## config.mk

```make
export PLATFORM = asap7
export DESIGN_NAME = sum_lane_accumulator_flat
export DESIGN_NICKNAME = d
export VERILOG_FILES = /design/src/rtl/sum_lane_accumulator_if.sv /design/src/rtl/sum_lane_accumulator.sv /design/src/flat_wrapper.sv
export SDC_FILE = /design/constraint.sdc
export NUM_CORES = 1
export LEC_CHECK = 0
export BUFFER_PORTS_ARGS = -buffer_cell BUFx2_ASAP7_75t_R
export CORE_MARGIN = 1.2
export CORE_UTILIZATION = 52
export CORNER = TC
export CTS_CLUSTER_SIZE = 20
export DETAILED_ROUTE_END_ITERATION = 8
export HOLD_SLACK_MARGIN = 8.0
export PLACE_DENSITY = 0.78
export SETUP_SLACK_MARGIN = 2.0
export SLEW_MARGIN = 20
export SYNTH_ARGS = -nofsm -noshare
export SYNTH_HDL_FRONTEND = slang
export SYNTH_SLANG_ARGS = --single-unit
```

## constraint.sdc

```tcl
# times in ps, capacitances in fF
create_clock -name HCLK -period 430 [get_ports HCLK]
set_input_delay 21.5 -clock HCLK [delete_from_list [all_inputs] [get_ports HCLK]]
set_output_delay 21.5 -clock HCLK [all_outputs]
set_load 2 [all_outputs]
```

## src/rtl/sum_lane_accumulator_if.sv

```systemverilog
// Stream-in / sums-out bundle between the data feeder, the lane accumulator and the AHB master.
interface sum_lane_accumulator_if #(
    parameter int DATA_WIDTH = 16
);
    logic                  din_valid;
    logic [DATA_WIDTH-1:0] din;
    logic                  din_ready;
    logic                  sum_ack;
    logic                  isSumReady;
    logic [DATA_WIDTH-1:0] SUM1;
    logic [DATA_WIDTH-1:0] SUM2;
    logic [DATA_WIDTH-1:0] SUM3;
    logic [DATA_WIDTH-1:0] SUM4;
    logic [DATA_WIDTH-1:0] SUM5;
    logic [DATA_WIDTH-1:0] SUM6;
    logic [DATA_WIDTH-1:0] SUM7;
    logic [DATA_WIDTH-1:0] SUM8;

    modport master (
        output din_valid, din, sum_ack,
        input  din_ready, isSumReady,
        input  SUM1, SUM2, SUM3, SUM4, SUM5, SUM6, SUM7, SUM8
    );

    modport slave (
        input  din_valid, din, sum_ack,
        output din_ready, isSumReady,
        output SUM1, SUM2, SUM3, SUM4, SUM5, SUM6, SUM7, SUM8
    );
endinterface

```

## src/rtl/sum_lane_accumulator.sv

```systemverilog
// Round-robin eight-lane checksum accumulator feeding the AHB write-back master.
// Define SUM_ONES_COMPLEMENT_EN for end-around-carry lane addition; default is modulo-2^W.
module sum_lane_accumulator #(
    parameter int DATA_WIDTH = 16
) (
    input  logic       HCLK,
    input  logic       RESET,
    input  logic       start,
    input  logic [1:0] DLEN,
    output logic       busy,
    sum_lane_accumulator_if.slave bus
);

    typedef enum logic [1:0] {
        IDLE  = 2'd0,
        ACCUM = 2'd1,
        DONE  = 2'd2
    } state_t;

    state_t                state;
    state_t                state_next;
    logic [5:0]            cnt;
    logic [5:0]            len_m1;
    logic [DATA_WIDTH-1:0] sum_q [8];
    logic                  take;
    logic                  last;

    function automatic logic [DATA_WIDTH-1:0] lane_add(
        input logic [DATA_WIDTH-1:0] a,
        input logic [DATA_WIDTH-1:0] b
    );
        logic [DATA_WIDTH:0] s;
        s = {1'b0, a} + {1'b0, b};
`ifdef SUM_ONES_COMPLEMENT_EN
        // End-around carry; a+b+1 never carries out again, so one fold suffices.
        return s[DATA_WIDTH-1:0] + {{(DATA_WIDTH-1){1'b0}}, s[DATA_WIDTH]};
`else
        return s[DATA_WIDTH-1:0];
`endif
    endfunction

    function automatic logic [5:0] decode_len_m1(input logic [1:0] code);
        case (code)
            2'b00:   return 6'd7;
            2'b01:   return 6'd15;
            2'b10:   return 6'd31;
            default: return 6'd63;
        endcase
    endfunction

    assign take = (state == ACCUM) && bus.din_valid;
    assign last = (cnt == len_m1);

    always_comb begin
        state_next = state;
        unique case (state)
            IDLE:    if (start) state_next = ACCUM;
            ACCUM:   if (take && last) state_next = DONE;
            DONE:    if (bus.sum_ack) state_next = IDLE;
            default: state_next = IDLE;
        endcase
    end

    always_ff @(posedge HCLK or negedge RESET) begin
        if (!RESET) begin
            state  <= IDLE;
            cnt    <= 6'd0;
            len_m1 <= 6'd7;
            for (int i = 0; i < 8; i++) sum_q[i] <= '0;
        end else begin
            state <= state_next;
            if (state == IDLE && start) begin
                len_m1 <= decode_len_m1(DLEN);
                cnt    <= 6'd0;
                for (int i = 0; i < 8; i++) sum_q[i] <= '0;
            end else if (take) begin
                sum_q[cnt[2:0]] <= lane_add(sum_q[cnt[2:0]], bus.din);
                // Hold at the final index so a 64-word block never wraps the counter.
                if (!last) cnt <= cnt + 6'd1;
            end
        end
    end

    assign bus.din_ready  = (state == ACCUM);
    assign bus.isSumReady = (state == DONE);
    assign busy           = (state != IDLE);

    assign bus.SUM1 = sum_q[0];
    assign bus.SUM2 = sum_q[1];
    assign bus.SUM3 = sum_q[2];
    assign bus.SUM4 = sum_q[3];
    assign bus.SUM5 = sum_q[4];
    assign bus.SUM6 = sum_q[5];
    assign bus.SUM7 = sum_q[6];
    assign bus.SUM8 = sum_q[7];

endmodule
```

## src/flat_wrapper.sv

```systemverilog
// flat-port wrapper written by rule: the top's interface ports become plain ports
module sum_lane_accumulator_flat 
#(
    parameter int DATA_WIDTH = 16
)
  (HCLK, RESET, start, DLEN, busy, bus_din_valid, bus_din, bus_sum_ack, bus_din_ready, bus_isSumReady, bus_SUM1, bus_SUM2, bus_SUM3, bus_SUM4, bus_SUM5, bus_SUM6, bus_SUM7, bus_SUM8);
  sum_lane_accumulator_if #(.DATA_WIDTH(DATA_WIDTH)) bus_i ();
  input  logic HCLK;
  input  logic RESET;
  input  logic start;
  input  logic [1:0] DLEN;
  output logic busy;
  input wire logic [$bits(bus_i.din_valid)-1:0] bus_din_valid;
  input wire logic [$bits(bus_i.din)-1:0] bus_din;
  input wire logic [$bits(bus_i.sum_ack)-1:0] bus_sum_ack;
  output wire logic [$bits(bus_i.din_ready)-1:0] bus_din_ready;
  output wire logic [$bits(bus_i.isSumReady)-1:0] bus_isSumReady;
  output wire logic [$bits(bus_i.SUM1)-1:0] bus_SUM1;
  output wire logic [$bits(bus_i.SUM2)-1:0] bus_SUM2;
  output wire logic [$bits(bus_i.SUM3)-1:0] bus_SUM3;
  output wire logic [$bits(bus_i.SUM4)-1:0] bus_SUM4;
  output wire logic [$bits(bus_i.SUM5)-1:0] bus_SUM5;
  output wire logic [$bits(bus_i.SUM6)-1:0] bus_SUM6;
  output wire logic [$bits(bus_i.SUM7)-1:0] bus_SUM7;
  output wire logic [$bits(bus_i.SUM8)-1:0] bus_SUM8;
  assign bus_i.din_valid = bus_din_valid;
  assign bus_i.din = bus_din;
  assign bus_i.sum_ack = bus_sum_ack;
  assign bus_din_ready = bus_i.din_ready;
  assign bus_isSumReady = bus_i.isSumReady;
  assign bus_SUM1 = bus_i.SUM1;
  assign bus_SUM2 = bus_i.SUM2;
  assign bus_SUM3 = bus_i.SUM3;
  assign bus_SUM4 = bus_i.SUM4;
  assign bus_SUM5 = bus_i.SUM5;
  assign bus_SUM6 = bus_i.SUM6;
  assign bus_SUM7 = bus_i.SUM7;
  assign bus_SUM8 = bus_i.SUM8;
  sum_lane_accumulator #(.DATA_WIDTH(DATA_WIDTH)) u_core (.HCLK(HCLK), .RESET(RESET), .start(start), .DLEN(DLEN), .busy(busy), .bus(bus_i));
endmodule
```

## asap7_excerpts/config.mk

```make
# From asap7/config.mk (excerpt)
# The design's config.mk overrides what is set with ?=.
export DONT_USE_CELLS          = *x1p*_ASAP7* *xp*_ASAP7*
export DONT_USE_CELLS          += SDF* ICG*
export IO_PLACER_H             ?= M4
export IO_PLACER_V             ?= M5
export PLACE_DENSITY ?= 0.60
export MIN_ROUTING_LAYER       ?= M2
export MIN_CLK_ROUTING_LAYER   ?= M4
export MAX_ROUTING_LAYER       ?= M7
```

## asap7_excerpts/tech.lef

```lef
# From asap7/lef/asap7_tech_1x_201209.lef (excerpt)
LAYER M1
  TYPE ROUTING ;
  DIRECTION VERTICAL ;
  PITCH 0.036 ;
  WIDTH 0.018 ;
END M1
LAYER M2
  TYPE ROUTING ;
  DIRECTION HORIZONTAL ;
  WIDTH 0.018 ;
  PITCH 0.045 0.036 ;
END M2
LAYER M3
  TYPE ROUTING ;
  DIRECTION VERTICAL ;
  PITCH 0.036 ;
  WIDTH 0.018 ;
END M3
LAYER M4
  TYPE ROUTING ;
  DIRECTION HORIZONTAL ;
  PITCH 0.048 ;
  WIDTH 0.024 ;
END M4
LAYER M5
  TYPE ROUTING ;
  DIRECTION VERTICAL ;
  PITCH 0.048 ;
  WIDTH 0.024 ;
END M5
LAYER M6
  TYPE ROUTING ;
  DIRECTION HORIZONTAL ;
  PITCH 0.064 ;
  WIDTH 0.032 ;
END M6
LAYER M7
  TYPE ROUTING ;
  DIRECTION VERTICAL ;
  PITCH 0.064 ;
  WIDTH 0.032 ;
  TYPE ROUTING ;
  DIRECTION VERTICAL ;
END M7
# From asap7/lef/asap7sc7p5t_28_R_1x_220121a.lef (excerpt)
SITE asap7sc7p5t
  CLASS CORE ;
  SIZE 0.054 BY 0.270 ;
END asap7sc7p5t
```

## asap7_excerpts/setRC.tcl

```tcl
# From asap7/setRC.tcl (excerpt)
# kohm/um and fF/um, for estimates until the routed wires are extracted.
set_layer_rc -layer M2 -resistance 4.62311E-02 -capacitance 1.84542E-01
set_layer_rc -layer M3 -resistance 3.63251E-02 -capacitance 1.53955E-01
set_layer_rc -layer M4 -resistance 2.03083E-02 -capacitance 1.89434E-01
set_layer_rc -layer M5 -resistance 1.93005E-02 -capacitance 1.71593E-01
set_layer_rc -layer M6 -resistance 1.18619E-02 -capacitance 1.76146E-01
set_layer_rc -layer M7 -resistance 1.25311E-02 -capacitance 1.47030E-01
set_wire_rc -signal -resistance 3.23151E-02 -capacitance 1.73323E-01
set_wire_rc -clock -resistance 5.13971E-02 -capacitance 1.44549E-01
```

## asap7_excerpts/cells.lib

```liberty
/* Excerpt of the cell library that the flow read, with its values unchanged. It holds, for a
   selection of cell families, the type with the most instances after synthesis of the first run.
   Some cells of the worst setup path after layout of the first run are included. Some of that
   path's arcs have their delay table, with only the index points near the path's slews and loads.
   Of an arc's conditions, only those that set its delay on the path are kept. Units and nominal
   conditions, the same in each file, are given once. Other cells, attributes and tables are
   omitted. */
/* asap7/lib/NLDM/asap7sc7p5t_AO_RVT_TT_nldm_211120.lib.gz */
library (asap7sc7p5t_AO_RVT_TT_nldm_211120) {
  delay_model : table_lookup;
  capacitive_load_unit (1,ff);
  leakage_power_unit : "1pW";
  time_unit : "1ps";
  voltage_unit : "1V";
  input_threshold_pct_fall : 50;
  input_threshold_pct_rise : 50;
  nom_temperature : 25;
  nom_voltage : 0.7;
  output_threshold_pct_fall : 50;
  output_threshold_pct_rise : 50;
  slew_lower_threshold_pct_fall : 10;
  slew_lower_threshold_pct_rise : 10;
  slew_upper_threshold_pct_fall : 90;
  slew_upper_threshold_pct_rise : 90;
  operating_conditions (PVT_0P7V_25C) {
    process : 1;
    temperature : 25;
    voltage : 0.7;
  }
  cell (AO21x1_ASAP7_75t_R) {
    area : 0.08748;
    leakage_power () {
      value : 121.333;
    }
    pin (Y) {
      direction : output;
      function : "(A1 * A2) + (B)";
    }
    pin (A1) {
      direction : input;
      capacitance : 0.556025;
    }
    pin (A2) {
      direction : input;
      capacitance : 0.57002;
    }
    pin (B) {
      direction : input;
      capacitance : 0.570737;
    }
  }
}
/* asap7/lib/NLDM/asap7sc7p5t_INVBUF_RVT_TT_nldm_220122.lib.gz */
library (asap7sc7p5t_INVBUF_RVT_TT_nldm_211120) {
  lu_table_template (delay_template_7x7_x1) {
    variable_1 : input_net_transition;
    variable_2 : total_output_net_capacitance;
  }
  cell (BUFx3_ASAP7_75t_R) {
    area : 0.08748;
    pin (Y) {
      direction : output;
      function : "A";
      timing () {
        related_pin : "A";
        timing_sense : positive_unate;
        timing_type : combinational;
        cell_rise (delay_template_7x7_x1) {
          index_1 ("10, 20, 40");
          index_2 ("5.76, 11.52, 23.04");
          values ( \
            "23.7218, 31.6066, 46.9681", \
            "26.961, 34.7612, 50.1283", \
            "32.3295, 40.228, 55.5787" \
          );
        }
      }
    }
    pin (A) {
      direction : input;
      capacitance : 0.62959;
    }
  }
  cell (INVx1_ASAP7_75t_R) {
    area : 0.04374;
    leakage_power () {
      value : 51.1588;
    }
    pin (Y) {
      direction : output;
      function : "!A";
    }
    pin (A) {
      direction : input;
      capacitance : 0.619928;
    }
  }
}
/* asap7/lib/NLDM/asap7sc7p5t_OA_RVT_TT_nldm_211120.lib.gz */
library (asap7sc7p5t_OA_RVT_TT_nldm_211120) {
  lu_table_template (delay_template_7x7_x1) {
    variable_1 : input_net_transition;
    variable_2 : total_output_net_capacitance;
  }
  cell (OA211x2_ASAP7_75t_R) {
    area : 0.11664;
    pin (Y) {
      direction : output;
      function : "(A1 * B * C) + (A2 * B * C)";
      timing () {
        related_pin : "B";
        timing_sense : positive_unate;
        timing_type : combinational;
        when : "(A1 * A2 * C)";
        cell_fall (delay_template_7x7_x1) {
          index_1 ("10, 20, 40");
          index_2 ("1.44, 2.88");
          values ( \
            "36.8354, 40.8781", \
            "40.1358, 44.159", \
            "47.7278, 51.6978" \
          );
        }
      }
    }
    pin (A1) {
      direction : input;
      capacitance : 0.488092;
    }
    pin (A2) {
      direction : input;
      capacitance : 0.516908;
    }
    pin (B) {
      direction : input;
      capacitance : 0.393812;
    }
    pin (C) {
      direction : input;
      capacitance : 0.404454;
    }
  }
}
/* asap7/lib/NLDM/asap7sc7p5t_SEQ_RVT_TT_nldm_220123.lib */
library (asap7sc7p5t_SEQ_RVT_TT_nldm_220123) {
  lu_table_template (delay_template_7x7) {
    variable_1 : input_net_transition;
    variable_2 : total_output_net_capacitance;
  }
  cell (DFFASRHQNx1_ASAP7_75t_R) {
    area : 0.37908;
    pin (QN) {
      direction : output;
      function : "IQN";
      timing () {
        related_pin : "CLK";
        timing_sense : non_unate;
        timing_type : rising_edge;
        cell_rise (delay_template_7x7) {
          index_1 ("5, 10, 20, 40");
          index_2 ("2.88, 5.76, 11.52");
          values ( \
            "65.0016, 79.1087, 103.387", \
            "66.7304, 80.8384, 105.117", \
            "70.0939, 84.197, 108.496", \
            "75.668, 89.7751, 114.05" \
          );
        }
      }
    }
    pin (CLK) {
      direction : input;
      capacitance : 0.462899;
    }
    pin (D) {
      direction : input;
      capacitance : 0.561679;
    }
    pin (RESETN) {
      direction : input;
      capacitance : 0.73979;
    }
    pin (SETN) {
      direction : input;
      capacitance : 1.07945;
    }
    ff (IQN,IQNN) {
      clear : "!SETN";
      clocked_on : "CLK";
      next_state : "!D";
      preset : "!RESETN";
    }
  }
}
/* asap7/lib/NLDM/asap7sc7p5t_SIMPLE_RVT_TT_nldm_211120.lib.gz */
library (asap7sc7p5t_SIMPLE_RVT_TT_nldm_211120) {
  lu_table_template (delay_template_7x7_x1) {
    variable_1 : input_net_transition;
    variable_2 : total_output_net_capacitance;
  }
  cell (AND3x1_ASAP7_75t_R) {
    area : 0.08748;
    leakage_power () {
      value : 100.76;
    }
    pin (Y) {
      direction : output;
      function : "(A * B * C)";
      timing () {
        related_pin : "C";
        timing_sense : positive_unate;
        timing_type : combinational;
        cell_fall (delay_template_7x7_x1) {
          index_1 ("20, 40");
          index_2 ("1.44, 2.88, 5.76");
          values ( \
            "23.1757, 28.1149, 37.596", \
            "28.7748, 33.8401, 43.3522" \
          );
        }
      }
    }
    pin (A) {
      direction : input;
      capacitance : 0.589755;
    }
    pin (B) {
      direction : input;
      capacitance : 0.553015;
    }
    pin (C) {
      direction : input;
      capacitance : 0.55229;
    }
  }
  cell (MAJx2_ASAP7_75t_R) {
    area : 0.13122;
    pin (Y) {
      direction : output;
      function : "(A * B) + (A * C) + (B * C)";
      timing () {
        related_pin : "B";
        timing_sense : positive_unate;
        timing_type : combinational;
        when : "(A * !C)";
        cell_fall (delay_template_7x7_x1) {
          index_1 ("20, 40, 80");
          index_2 ("1.44, 2.88, 5.76");
          values ( \
            "32.8872, 36.4411, 42.274", \
            "39.22, 42.7396, 48.5656", \
            "49.059, 52.7693, 58.7839" \
          );
        }
      }
    }
    pin (A) {
      direction : input;
      capacitance : 0.597618;
    }
    pin (B) {
      direction : input;
      capacitance : 1.12771;
    }
    pin (C) {
      direction : input;
      capacitance : 0.95901;
    }
  }
  cell (NAND2x1_ASAP7_75t_R) {
    area : 0.08748;
    pin (Y) {
      direction : output;
      function : "(!A) + (!B)";
      timing () {
        related_pin : "B";
        timing_sense : negative_unate;
        timing_type : combinational;
        cell_fall (delay_template_7x7_x1) {
          index_1 ("10, 20, 40");
          index_2 ("0.72, 1.44");
          values ( \
            "8.14373, 10.2745", \
            "10.2158, 13.1088", \
            "12.9037, 16.8992" \
          );
        }
      }
    }
    pin (A) {
      direction : input;
      capacitance : 0.990183;
    }
    pin (B) {
      direction : input;
      capacitance : 0.990331;
    }
  }
}
```

# Yosys cells after proc, flatten, opt, wreduce, memory -nomap -nowiden
# Index checks and enable logic that the tools add are counted.
# totals
elab_cells,51
regBits,142
output_inout_bits,131
# classes
eq_ne,9
muxes,16
bitwise,1
order_cmp,2
reduce_logical,10
n_addsub,2
# op_table
cell,count
2-to-1 mux 128 bit,2
bitwise mux 128 bit,1
binary-select mux 16 bit (select 3 bit),1
demux 16 bit (select 3 bit),1
2-to-1 mux 16 bit,3
2-to-1 mux 6 bit,3
case mux 6 bit (3 select lines),1
adder 16 bit,1
"adder 6 x 1 -> 6 bit, second input constant",1
equality test 6 bit,1
2-to-1 mux 2 bit,3
"inequality test 2 bit, second input constant",3
case mux 2 bit (3 select lines),1
"equality test 2 x 1 -> 1 bit, second input constant",2
"equality test 2 bit, second input constant",2
">= comparator 4 bit, second input constant",1
logical AND 1 bit,4
zero test 2 bit,2
"less-than comparator 4 x 1 -> 1 bit, second input constant",1
inverter 3 -> 4 bit,1
nonzero test 2 bit,2
AND reduction 3 bit,1
"inequality test 2 x 1 -> 1 bit, second input constant",1
AND reduction 2 bit,1

# Logic depth before layout (Yosys ltp)
# Gate-level depths: netlist of the first run.
# logic_depth
depth_word,8
ltp_mapped,15

# Least setup slack after synthesis of the first run
# Ideal clock, no wire load.
# synth_path
kind,register to register
start,register u_core.cnt[1]
end,register u_core.sum_q (netlist bit u_core.bus.SUM4[14])
setup_time_ps,19.1
required_time_ps,410.9
arrival_time_ps,475.9
path_stages_with_launch,16
setup_slack_ps,-65.0
period_less_slack_ps,495.0
cell_sequence,DFFASRHQNx1 > BUFx6f > BUFx2 > AND2x2 > AO21x1 > AOI22x1 > AND3x1 > INVx1 > FAx1 > OA21x2 > AO31x2 > AO32x1 > AO21x1 > AO32x1 > XOR2x2 > AO21x1
# synth_between
elab_chain_len,8
elab_cells_between_ends,13
cone_classes,add/sub: 1; order compare: 2; mux: 8; bitwise: 1; reduce/logical: 1
# synth_rtl
element,line,text
from (decl),sum_lane_accumulator.sv:22,logic [5:0] cnt;
from (signal assigned),sum_lane_accumulator.sv:79,if (!last) cnt <= cnt + 6'd1;
inverter 3 -> 4 bit (implied by the code) (*),sum_lane_accumulator.sv:77,"sum_q[cnt[2:0]] <= lane_add(sum_q[cnt[2:0]], bus.din);"
"binary-select mux 16 bit (select 3 bit), or another cell as far along",sum_lane_accumulator.sv:77,
2-to-1 mux 16 bit (implied by the code) or logical AND 1 bit (tied branches),sum_lane_accumulator.sv:77,
2-to-1 mux 16 bit (implied by the code),sum_lane_accumulator.sv:77,
adder 16 bit or demux 16 bit (select 3 bit) (tied branches),"sum_lane_accumulator.sv:33, sum_lane_accumulator.sv:77",
bitwise mux 128 bit (*),sum_lane_accumulator.sv:77,
2-to-1 mux 128 bit (*),sum_lane_accumulator.sv:76,end else if (take) begin
2-to-1 mux 128 bit (*),sum_lane_accumulator.sv:72,if (state == IDLE && start) begin
"to (signal, indexed assignment)",sum_lane_accumulator.sv:77,
to (decl),sum_lane_accumulator.sv:24,logic [DATA_WIDTH-1:0] sum_q [8];
# Every way passes the cells marked *; elsewhere a longest branch is shown, timed or not. The select of a mux whose other input is x is not followed.
# A chain may end at the register's enable or synchronous reset.

# Worst setup path after layout of the first run
# layout_path
start,register u_core.cnt[1]
end,register u_core.sum_q (netlist bit u_core.bus.SUM7[15])
# The elaborated chain is that of the path after synthesis.

# The excerpt's cells in the synthesized netlist of the first run
# synth_cells_by_type
cell_type,count,total_area_um2
AO21x1,168,14.697
INVx1,151,6.605
AND3x1,148,12.947
DFFASRHQNx1,139,52.692
NAND2x1,48,4.199
OA211x2,28,3.266
MAJx2,9,1.181
BUFx3,2,0.175
other types (34),274,29.364
all cells,967,125.126

# Cell delays on the worst setup path of the routed design of the first run
# Extracted parasitics: loads include the wires, and delays are computed at the effective capacitance, not at the whole load.
# layout_launch
kind,register to register
launch_clock_arrival_ps,84.8
# layout_path_arcs
cell_type,pins,edge_in_out,input_wire_delay_ps,input_slew_ps,fanout,output_load_fF,cell_delay_ps,out_arrival_ps
DFFASRHQNx1,CLK to QN,rise to rise,0.0,15.6,4,3.56,71.8,156.6
BUFx2,A to Y,rise to rise,0.4,46.1,5,4.14,34.7,191.7
BUFx3,A to Y,rise to rise,0.4,23.4,8,6.81,28.7,220.8
NAND2x1,B to Y,rise to fall,1.4,25.7,1,0.47,9.9,232.1
OA211x2,B to Y,fall to fall,0.0,10.8,1,0.62,34.8,266.9
OR4x1,D to Y,fall to fall,0.0,12.6,3,3.29,50.1,317.0
AND3x1,C to Y,fall to fall,0.8,32.9,4,3.62,34.1,351.9
MAJx2,B to Y,fall to fall,0.2,28.8,3,2.48,38.2,390.3
AO21x1,A1 to Y,fall to fall,0.1,16.1,2,1.33,25.6,416.1
AO21x1,A1 to Y,fall to fall,0.2,14.4,2,1.31,25.1,441.3
OR4x1,D to Y,fall to fall,0.1,13.8,1,1.95,44.7,486.1
NAND2x2,A to Y,fall to rise,0.2,23.2,8,7.52,28.4,514.6
AO21x2,A2 to Y,rise to rise,2.6,43.4,1,0.72,29.0,546.2
# layout_path_end
arrival_time_ps,546.3
required_time_ps,494.5
setup_slack_ps,-51.8

==> results of run 1 <==
==> layout by cell type (no fill, tap or decap), drive strengths merged, types with 12 or more instances in the layout <==
cell and n:
INV 161, AND2 56, NOR2 12, OR4 12, OR3 24, NAND2 49
AO21 176, DFFASRHQN 139, BUF 287, TIEHI 139, OA211 28, XNOR2 17
OAI21 18, AND3 148
==> layout make-up <==
class                   count  area, um^2
clock buffers              20        3.85
clock inverters            12        1.91
fillers                  1260        75.1
inverters                 152        6.71
multi-input cells         620        62.0
flip-flops and latches    139        52.7
well taps                 112        3.27
tie cells                 139        6.08
repair buffers            267        21.9
==> critical path, stage by stage (launching register included) <==
cell         delay, ps
DFFASRHQNx1         72
BUFx2               35
BUFx3               29
NAND2x1             10
OA211x2             35
OR4x1               50
AND3x1              34
MAJx2               38
AO21x1              26
AO21x1              25
OR4x1               45
NAND2x2             28
AO21x2              29
==> cells in the mapped netlist, types with 17 or more instances <==
cell and n:
AND2x2 55, AND3x1 148, AO21x1 168, BUFx2 51, DFFASRHQNx1 139, INVx1 151
NAND2x1 48, OA211x2 28, OAI21x1 18, OR3x1 24, XNOR2x2 17
==> power by group through the flow <==
stage / registers (mW) / logic (mW) / clock network, mW
after floorplan: 0.608 / 1.60 / 0
after global placement: 0.622 / 2.18 / 0
after detailed placement: 0.623 / 2.20 / 0
after CTS: 0.616 / 2.23 / 0.381
after global routing: 0.625 / 2.35 / 0.393
final: 0.618 / 2.26 / 0.382
==> stage by stage <==
step / cell area, um^2 / util / setup WS [ps] / power [mW] / std cells
after floorplan: 132 / - / -47.3 / 2.21 / 1105
after global placement: 150 / 0.644 / -38.5 / 2.81 / 1404
after detailed placement: 150 / 0.644 / -45.4 / 2.82 / 1404
after CTS: 158 / 0.677 / -47.9 / 3.22 / 1459
after global routing: 158 / 0.678 / -64.4 / 3.36 / 1461
final: 158 / 0.678 / -51.8 / 3.26 / 1461
==> registers in the layout, summed over array words and instances (netlist names) <==
register         count
u_core.bus.SUM1     16
u_core.bus.SUM2     16
u_core.bus.SUM3     16
u_core.bus.SUM4     16
u_core.bus.SUM5     16
u_core.bus.SUM6     16
u_core.bus.SUM7     16
u_core.bus.SUM8     16
u_core.cnt           6
u_core.len_m1        3
u_core.state         2
==> per-layer routing <==
layer | vias up | global-route usage
M7 | - | 0
M2 | 5919 | 0.321
M1 | 3880 | -
M4 | 116 | 0.0398
M3 | 1130 | 0.255
M5 | 4 | 0.0300
M6 | 0 | 0
==> cells by family after synthesis <==
logic type | share of synthesized area
other | 0.000350
buffers and inverters | 0.0867
adders and majority gates | 0.0111
DFF | 0.421
and+or+nand+nor | 0.231
xor gates and xnor gates | 0.0320
AOI/OAI and AO/OA | 0.218
==> repair_timing <==
action | in CTS | in global routing
cloned | 1 | 0
endpoints found under the setup margin | 77 | 88
hold buffers | 19 | 0
hold endpoints to repair | 87 | 0
setup buffers | 3 | 2
pin swaps | 15 | 12
==> worst max-delay path by stage <==
| stage | to | cells after the start |
|---|---|---|
| after floorplan | u_core.bus.SUM4[14] | 14 |
| after CTS | u_core.bus.SUM4[14] | 14 |
| final | u_core.bus.SUM7[15] | 12 |
| after global routing | u_core.bus.SUM5[14] | 14 |
| after global placement | u_core.bus.SUM5[14] | 14 |
| after detailed placement | u_core.bus.SUM5[14] | 14 |
==> results.md, run 1 <==
* Top cell type's share of synthesized area at 0.421
* Core ar. at 234 um^2
* Share of layout cells above drive strength 1 at 0.340
* Synth cell types at 42
* Layout Nets at between 1000 and 1500
* Async set or reset register ratio after synthesis at 1.00
* Worst skew pair latency at 87 ps
* Routed wire length at 3560 um
* Detail-routed via count per cell at approximately 7.6
* Part of the power in registers at 0.189
* CTS buffer count at 17
* Die area at 321 um^2
* Top_reg_cell synth: DFFASRHQNx1
* Syn Area/Cell at 0.129 um^2
* Initial Util at 0.536
* M3 Wirelength at 1680 um
* # diodes at 0
* Largest net degree at the start of global routing at between 70 and 80
* H-tree depth at 4
* CP max FO at 8
* Worst vdd ir at 8220 uV
* #FFs+latches synth at 139
* Reg-to-Reg End: u_core.bus.SUM7[15]
* Sequential area share after synthesis at 0.421
* Clk pwr share at 0.117
* Fin. max-slew vios at 0
* Placer Congestion at between 0.5 and 0.6
* Hold_ws at 10.0 ps
* Logic pwr share at 0.693
* WL M2 at 1170 um
* Die Wd at 17.9 um
* Violated checks: negative setup slack
* Worst Setup Start Kind: flop
* # clock sinks at between 100 and 150
* Rel. slew slack at 0.507
* I/O pin count at 154
* Clock transition at path regs at 19 ps
* Top cells by area, synth: DFFASRHQNx1 (42%), AO21x1 (12%), AND3x1 (10%)
* Switch Pwr at around 1.5 mW
* Setup Skew at 7.18 ps
* Hold Fails Final Rpt at 0
* Setup CP Type: reg2reg
* Largest area contributor in the netlist: DFFASRHQNx1
* Initial drt markers at 343
* Final setup viols at 88
* PD cells at 20600 nW/um^2
* R2R setup slack at -52 ps
* Crit path arrival time at 546 ps
* Achievable Freq at 2.08 GHz
* Detailed Place HPWL at around 2600 um
* Remaining DRCs at 0
* Min-delay worst type: in2async
* Synthesized cell area at 125 um^2
* Tcrit/Tclk final at 1.12
* Total track usage at 0.132
* FF-to-FF path depth at 12
* GRT overflow at 0
* Floorplan row count at 56
* RSZ-0062 raised after global routing: yes
* Tightest Pin Transition at 158 ps
* Syn-to-layout area delta at 26.6%
* Synth warn at 1
* First-pass GRT wire length at between 5000 and 6000 um
* P_int at ~1.8 mW
* IO buf count at 153
* Number of global-route vias before repair at 9621
* WL M4 at 605 um
* Setup_tns at -2610 ps
* Top sig layer: M6
* Final Critical Period at 482 ps
* Static Leak at 119 nW
* CP startpoint: u_core.cnt[1]
* Max Buffers Root-to-Sink at 2
* Setup ws final at -51.8 ps
* Cells after synthesis at ~970
* Vias at 11000
* Switching part of the total at 0.447
* DR pass1 iterations at 4
* Post-route ant nets at 0
* CP Capture Type: flop
* Maxcap violations at 0
* CTS tree: built
* Clock root cell: BUFx4
* Critical Path RT at 494 ps
* Routed WL per cell at 2.43 um
* R2r startpoint: u_core.cnt[1]
* Die Y at 17.9 um
* Run status: finished with violations
Power figures use the tool's default switching activity.
==> run 2, diff against run 1 <==
--- a/config.mk
+++ b/config.mk
@@ -6,13 +6,14 @@
 export NUM_CORES = 1
 export LEC_CHECK = 0
 export BUFFER_PORTS_ARGS = -buffer_cell BUFx2_ASAP7_75t_R
-export CORE_MARGIN = 1.2
-export CORE_UTILIZATION = 52
+export CORE_MARGIN = 1
+export CORE_UTILIZATION = 53
 export CORNER = TC
+export CTS_BUF_LIST = BUFx8_ASAP7_75t_R
 export CTS_CLUSTER_SIZE = 20
 export DETAILED_ROUTE_END_ITERATION = 8
 export HOLD_SLACK_MARGIN = 8.0
-export PLACE_DENSITY = 0.78
+export PLACE_DENSITY = 0.8
 export SETUP_SLACK_MARGIN = 2.0
 export SLEW_MARGIN = 20
 export SYNTH_ARGS = -nofsm -noshare
==> results.md, run 2 (synthesis gave the netlist of run 1 again) <==
* Rel. slew slack at 0.567 (+0.0598)
* Worst Setup Start Kind: flop
* Largest net degree at the start of global routing at 83 (+14%)
* Run status: finished with violations
* Violated checks: negative setup slack
* Most Crowded Layer GR: M2
* Crit path arrival time at 531 ps (-15 ps)
* # diodes at 0 (unchanged)
* Delay-heaviest family, CP: simple AND/OR/NAND/NOR gates
* Final Critical Period at 486 ps (+3.99 ps)
* Hold path cells at 4
* Setup ws final at -55.8 ps (-3.99 ps)
* CP max FO at 8 (unchanged)
* Commonest non-fill, non-tap cell in the layout: BUFx2
* Routed wire length at 3510 um (-1.3%)
* Achievable Freq at 2.06 GHz (-0.82%)
* Layout Nets at 1348 (-0.88%)
* Placed cells at 1398 (-0.43%)
* M2 global-route usage at 0.329 (+0.00792)
* Hold path start: DLEN[1]
* Post-route cell area at 157 um^2 (-0.85%)
* Syn-to-layout area delta at 25.5%
* Final setup viols at 88 (unchanged)
* Setup Skew at 5.04 ps (-2.14 ps)
* First-pass GRT wire length at 5270 um (-1.1%)
* Maxcap violations at 0 (unchanged)
* # clock sinks at 139 (unchanged)
* Detail-routed via count per cell at 7.65 (+1.1%)
* CTS tree: built
* Min-delay worst type: in2reg
* R2R setup slack at -56 ps (-4 ps)
* Die Y at 17.4 um (-3.1%)
* Worst vdd ir at 6660 uV (-19%)
* H-tree depth at 4 (unchanged)
* Critical Path RT at 475 ps (-19 ps)
* Slowest stage delay, CP at 73 ps (about the same)
* Number of global-route vias before repair at 9734 (+1.2%)
* R2r startpoint: u_core.cnt[1]
* Routed WL per cell at 2.42 um (-0.50%)
* Clock transition at path regs at 18 ps (about the same)
* Floorplan row count at 56 (unchanged)
* Detailed Place HPWL at 2590 um (-1.6%)
* Remaining DRCs at 0 (unchanged)
* FF-to-FF path depth at 12 (unchanged)
* Share of layout cells above drive strength 1 at 0.337 (-0.00368)
* CTS buffer count at 17 (unchanged)
* Hold_ws at 10.1 ps (+0.0498 ps)
* IO buf count at 153 (unchanged)
* Max Buffers Root-to-Sink at 2 (unchanged)
* Initial drt markers at 370 (+7.9%)
* Worst skew pair latency at 65 ps (-22 ps)
* Tcrit/Tclk final at 1.13 (+0.00927)
* Grt M3 use at 0.281 (+0.0256)
* Static Leak at 118 nW (-1.4%)
* Tightest Pin Transition at 139 ps (-19.1 ps)
* Worst Hold End: u_core.len_m1[5]
* Vias at 11100 (+0.28%)
* Crit-path slowest cell: DFFASRHQNx1
* Setup CP Type: reg2reg
* Most frequent cells in the layout: BUFx2 (166), AO21x1 (165), INVx1 (149)
* Fin. max-slew vios at 0 (unchanged)
* Reg-to-Reg End: u_core.bus.SUM7[15]
* Die Wd at 17.4 um (-3.1%)
* GR Util M4 at 0.0367 (-0.00309)
* Core ar. at 232 um^2 (-0.70%)
* Clock root cell: BUFx8
* I/O pin count at 154 (unchanged)
* GRT overflow at 0 (unchanged)
* Cell Chain, Critical Path: BUFx2 -> BUFx3 -> NAND2x1 -> OA211x2 -> OR4x1 -> AND3x1 -> MAJx2 -> AO21x1 -> AO21x1 -> OR4x1 -> NAND2x2 -> AO21x2
* Buf/Inv on CP at 2 (unchanged)
* Placer Congestion at 0.605 (+2.3%)
* Total track usage at 0.139 (+0.00698)
* PD cells at 20200 nW/um^2 (-2.0%)
* DR pass1 iterations at 4 (unchanged)
* CP Capture Type: flop
* Initial Util at 0.540 (+0.00377)
* Hold Fails Final Rpt at 0 (unchanged)
* Pre-CTS WS at -48.8 ps (-3.36 ps)
* Non-filler cells, final at 1449 (-0.82%)
* RSZ-0062 raised after global routing: yes
* Post-Place Cell Area at 150 um^2 (-0.39%)
* Die area at 302 um^2 (-6.0%)
* Post-route ant nets at 0 (unchanged)
==> run 2: cell types whose count changed in the layout (fill, tap and decap cells not counted), sizes merged <==
cell,before,now
CKINVDC,3,2
INV,161,164
BUF,287,273
==> run 2: report_power, final <==
part / total (mW) / leakage [nW] / switching [mW] / internal (mW)
logic: 2.22 / 89.8 / 1.19 / 1.04
registers: 0.614 / 21.7 / 0.0808 / 0.534
clock network: 0.333 / 6.01 / 0.172 / 0.161
total: 3.17 / 118 / 1.44 / 1.73
==> run 2: cell type report <==
class / instances / area (um^2)
multi-input cells: 620 / 62.0
flip-flops and latches: 139 / 52.7
tie cells: 139 / 6.08
inverters: 152 / 6.71
repair buffers: 255 / 21.3
well taps: 112 / 3.27
fillers: 1295 / 74.9
clock buffers: 18 / 3.15
clock inverters: 14 / 1.82
==> run 2: worst register-to-register path: cells and delay by family (launching register included) <==
| kind | cells | stage delay (ps) |
|---|---|---|
| AOI/OAI and AO/OA | 4 | 118 |
| buffers and inverters | 2 | 69 |
| DFF | 1 | 73 |
| adders and majority gates | 1 | 37 |
| and+or+nand+nor | 5 | 170 |
==> run 2: metal layers <==
| metal | share of wire | wire, um |
|---|---|---|
| M2 | 0.31 | 1080 |
| M3 | 0.49 | 1720 |
| M4 | 0.17 | 602 |
| M5 | 0.029 | 102 |
| M6 | 0.00057 | 2 |
| M7 | 0 | 0 |
==> run 2: worst max path at each step <==
stage,startpoint,to,slack (ps),depth (start not counted)
after global routing,u_core.cnt[1],u_core.bus.SUM5[14],-67,14
after CTS,u_core.cnt[1],u_core.bus.SUM4[14],-50,14
after global placement,u_core.cnt[1],u_core.bus.SUM5[14],-43,14
after detailed placement,u_core.cnt[1],u_core.bus.SUM3[14],-49,14
after floorplan,u_core.cnt[1],u_core.bus.SUM4[14],-47,14
final,u_core.cnt[1],u_core.bus.SUM7[15],-56,12
==> run 2: through the flow <==
| stage | setup TNS, ps | utilization | total power, mW |
|---|---|---|---|
| after global placement | -1969 | 0.646 | 2.76 |
| after global routing | -3691 | 0.677 | 3.26 |
| final | -2913 | 0.677 | 3.17 |
| after detailed placement | -2300 | 0.646 | 2.79 |
| after CTS | -2368 | 0.672 | 3.14 |
| after floorplan | -1220 | - | 2.21 |
==> run 2: timing repair <==
action,4_1_cts,5_1_grt
cloned,1,0
setup buffers,3,2
endpoints found under the hold margin,86,37
hold buffers,11,2
pin swaps,14,9
setup endpoints to repair,80,99
resized for setup,3,2
==> run 3, diff against run 2 <==
--- a/config.mk
+++ b/config.mk
@@ -7,13 +7,12 @@
 export LEC_CHECK = 0
 export BUFFER_PORTS_ARGS = -buffer_cell BUFx2_ASAP7_75t_R
 export CORE_MARGIN = 1
-export CORE_UTILIZATION = 53
+export CORE_UTILIZATION = 35
 export CORNER = TC
 export CTS_BUF_LIST = BUFx8_ASAP7_75t_R
 export CTS_CLUSTER_SIZE = 20
 export DETAILED_ROUTE_END_ITERATION = 8
 export HOLD_SLACK_MARGIN = 8.0
-export PLACE_DENSITY = 0.8
 export SETUP_SLACK_MARGIN = 2.0
 export SLEW_MARGIN = 20
 export SYNTH_ARGS = -nofsm -noshare
==> results.md, run 3 (synthesis gave the netlist of run 1 again) <==
* Run status: finished with violations
* Violated checks: negative setup slack
* Placed cells at 1432 (+2.4%)
* Remaining DRCs at 0 (unchanged)
* Detailed Place HPWL at 2860 um (+11%)
* Worst skew pair latency at 66 ps (about the same)
* Setup CP Type: reg2reg
* Pwr Total at 3.23 mW (+2.0%)
* Min-delay worst type: in2reg
* RSZ-0062 raised after global routing: yes
* Vias at 10900 (-1.8%)
* Share of layout cells above drive strength 1 at 0.346 (+0.00964)
* Max Buffers Root-to-Sink at 2 (unchanged)
* Floorplan row count at 69 (+23%)
* Buf/Inv on CP at 2 (unchanged)
* Number of global-route vias before repair at 9324 (-4.2%)
* Worst Setup Start Kind: flop
* H-tree depth at 4 (unchanged)
* Die Wd at 20.9 um (+20%)
* Die Y at 20.9 um (+20%)
* Setup ws final at -49.5 ps (+6.26 ps)
* PD cells at 20400 nW/um^2 (+1.2%)
* Delay-heaviest family, CP: compound AO/OA/AOI/OAI gates
* Final Critical Period at 479 ps (-6.26 ps)
* Post-route ant nets at 0 (unchanged)
* CTS tree: built
* Non-filler cells, final at 1484 (+2.4%)
* Post-Place Cell Area at 151 um^2 (+1.1%)
* Post-route cell area at 158 um^2 (+0.81%)
* Layout Nets at 1357 (+0.67%)
* I/O pin count at 154 (unchanged)
* Most frequent cells in the layout: AO21x1 (166), BUFx2 (166), INVx1 (147)
* Achievable Freq at 2.09 GHz (+1.3%)
* CTS buffer count at 17 (unchanged)
* Core Util, Final at 0.451 (-0.226)
* Fin. max-slew vios at 0 (unchanged)
* Clock transition at path regs at 18 ps (about the same)
* R2R setup slack at -49 ps (+6 ps)
* DR pass1 iterations at 4 (unchanged)
* Initial Util at 0.356 (-0.183)
* Clock root cell: BUFx8
* Final setup viols at 80 (-9.1%)
* Crit-path slowest cell: DFFASRHQNx1
* # clock sinks at 139 (unchanged)
* Crit path arrival time at 525 ps (-6 ps)
* Tightest Pin Transition at 262 ps (+123 ps)
* CP max FO at 45 (+37)
* Slowest stage delay, CP at 72 ps (about the same)
* # diodes at 0 (unchanged)
* Placer Congestion at 0.595 (-1.6%)
* Largest net degree at the start of global routing at 87 (+4.8%)
* Total track usage at 0.103 (-0.0353)
* Maxcap violations at 0 (unchanged)
* Rel. slew slack at 0.183 (-0.384)
* Routed wire length at 3820 um (+8.8%)
* Static Leak at 119 nW (+0.79%)
* GRT overflow at 0 (unchanged)
* Tcrit/Tclk final at 1.12 (-0.0146)
* Initial drt markers at 247 (-33%)
* Die area at 437 um^2 (+45%)
* Critical Path RT at 475 ps (about the same)
* Worst vdd ir at 4800 uV (-28%)
* Setup Skew at 6.04 ps (+1.00 ps)
* First-pass GRT wire length at 5540 um (+5.1%)
* Syn-to-layout area delta at 26.5%
* Detail-routed via count per cell at 7.33 (-4.1%)
* Setup_tns at -2559 ps (+354 ps)
* IO buf count at 153 (unchanged)
* Cell Chain, Critical Path: BUFx6f -> BUFx16f -> NAND2x2 -> OA211x2 -> OR4x1 -> AND2x2 -> MAJx2 -> MAJx2 -> AO21x1 -> AO32x1 -> XOR2x2 -> AO21x1
* Hold Fails Final Rpt at 0 (unchanged)
* Routed WL per cell at 2.57 um (+6.2%)
* Core ar. at 351 um^2 (+51%)
* CP Capture Type: flop
## run 3: metal layers
| layer | up-vias | wire length [um] | global-route usage |
|---|---|---|---|
| M7 | - | 0 | 0 |
| M3 | 787 | 1800 | 0.198 |
| M2 | 6110 | 1490 | 0.254 |
| M6 | 0 | 0 | 0 |
| M4 | 112 | 420 | 0.0297 |
| M5 | 0 | 111 | 0.0240 |
| M1 | 3874 | - | - |
## run 3: final timing paths
| kind | start | endpoint | cells after the start |
|---|---|---|---|
| setup / recovery | u_core.cnt[1] | u_core.bus.SUM7[14] | 12 |
| hold / removal | start | u_core.len_m1[5] | 4 |
| setup reg to reg | u_core.cnt[1] | u_core.bus.SUM7[14] | 12 |
| hold reg to reg | u_core.bus.SUM7[10] | u_core.bus.SUM7[10] | 2 |
| max in group asynchronous | RESET | u_core.bus.SUM3[5] | 5 |
| min in group asynchronous | RESET | u_core.bus.SUM2[3] | 4 |
## run 3: cell type report
class | count | area, um^2
multi-input combinational | 620 | 62.4
sequential | 139 | 52.7
timing repair buffer | 264 | 21.9
fill | 1879 | 193
inverter | 152 | 6.74
clock buffer | 18 | 3.15
tie | 139 | 6.08
clock inverter | 14 | 1.37
tap | 138 | 4.02
## run 3: tightest hold or removal path, stage by stage
cell    delay (ps)
BUFx2           14
INVx1            6
OR2x2           27
AO21x1          22
## run 3: per-stage QoR
| step | worst slack (ps) | hold slack, ps |
|---|---|---|
| CTS | -47.7 | 8.36 |
| finish | -49.5 | 11.2 |
| floorplan | -47.3 | 0.337 |
| global placement | -43.2 | 49.9 |
| global route | -59.9 | 10.7 |
| detailed placement | -52.4 | 49.9 |
## run 3: what timing repair did
action	4_1_cts	5_1_grt
hold buffers	13	0
setup endpoints to repair	83	96
setup buffers	6	2
pin swaps	23	30
endpoints found under the hold margin	71	0
cloned	1	0
resized for setup	11	11
## run 3: power breakdown
part | total [mW] | internal [mW] | switching [mW]
Clock | 0.322 | 0.156 | 0.166
Combinational | 2.29 | 1.09 | 1.21
Sequential | 0.619 | 0.534 | 0.0849
Total | 3.23 | 1.78 | 1.46
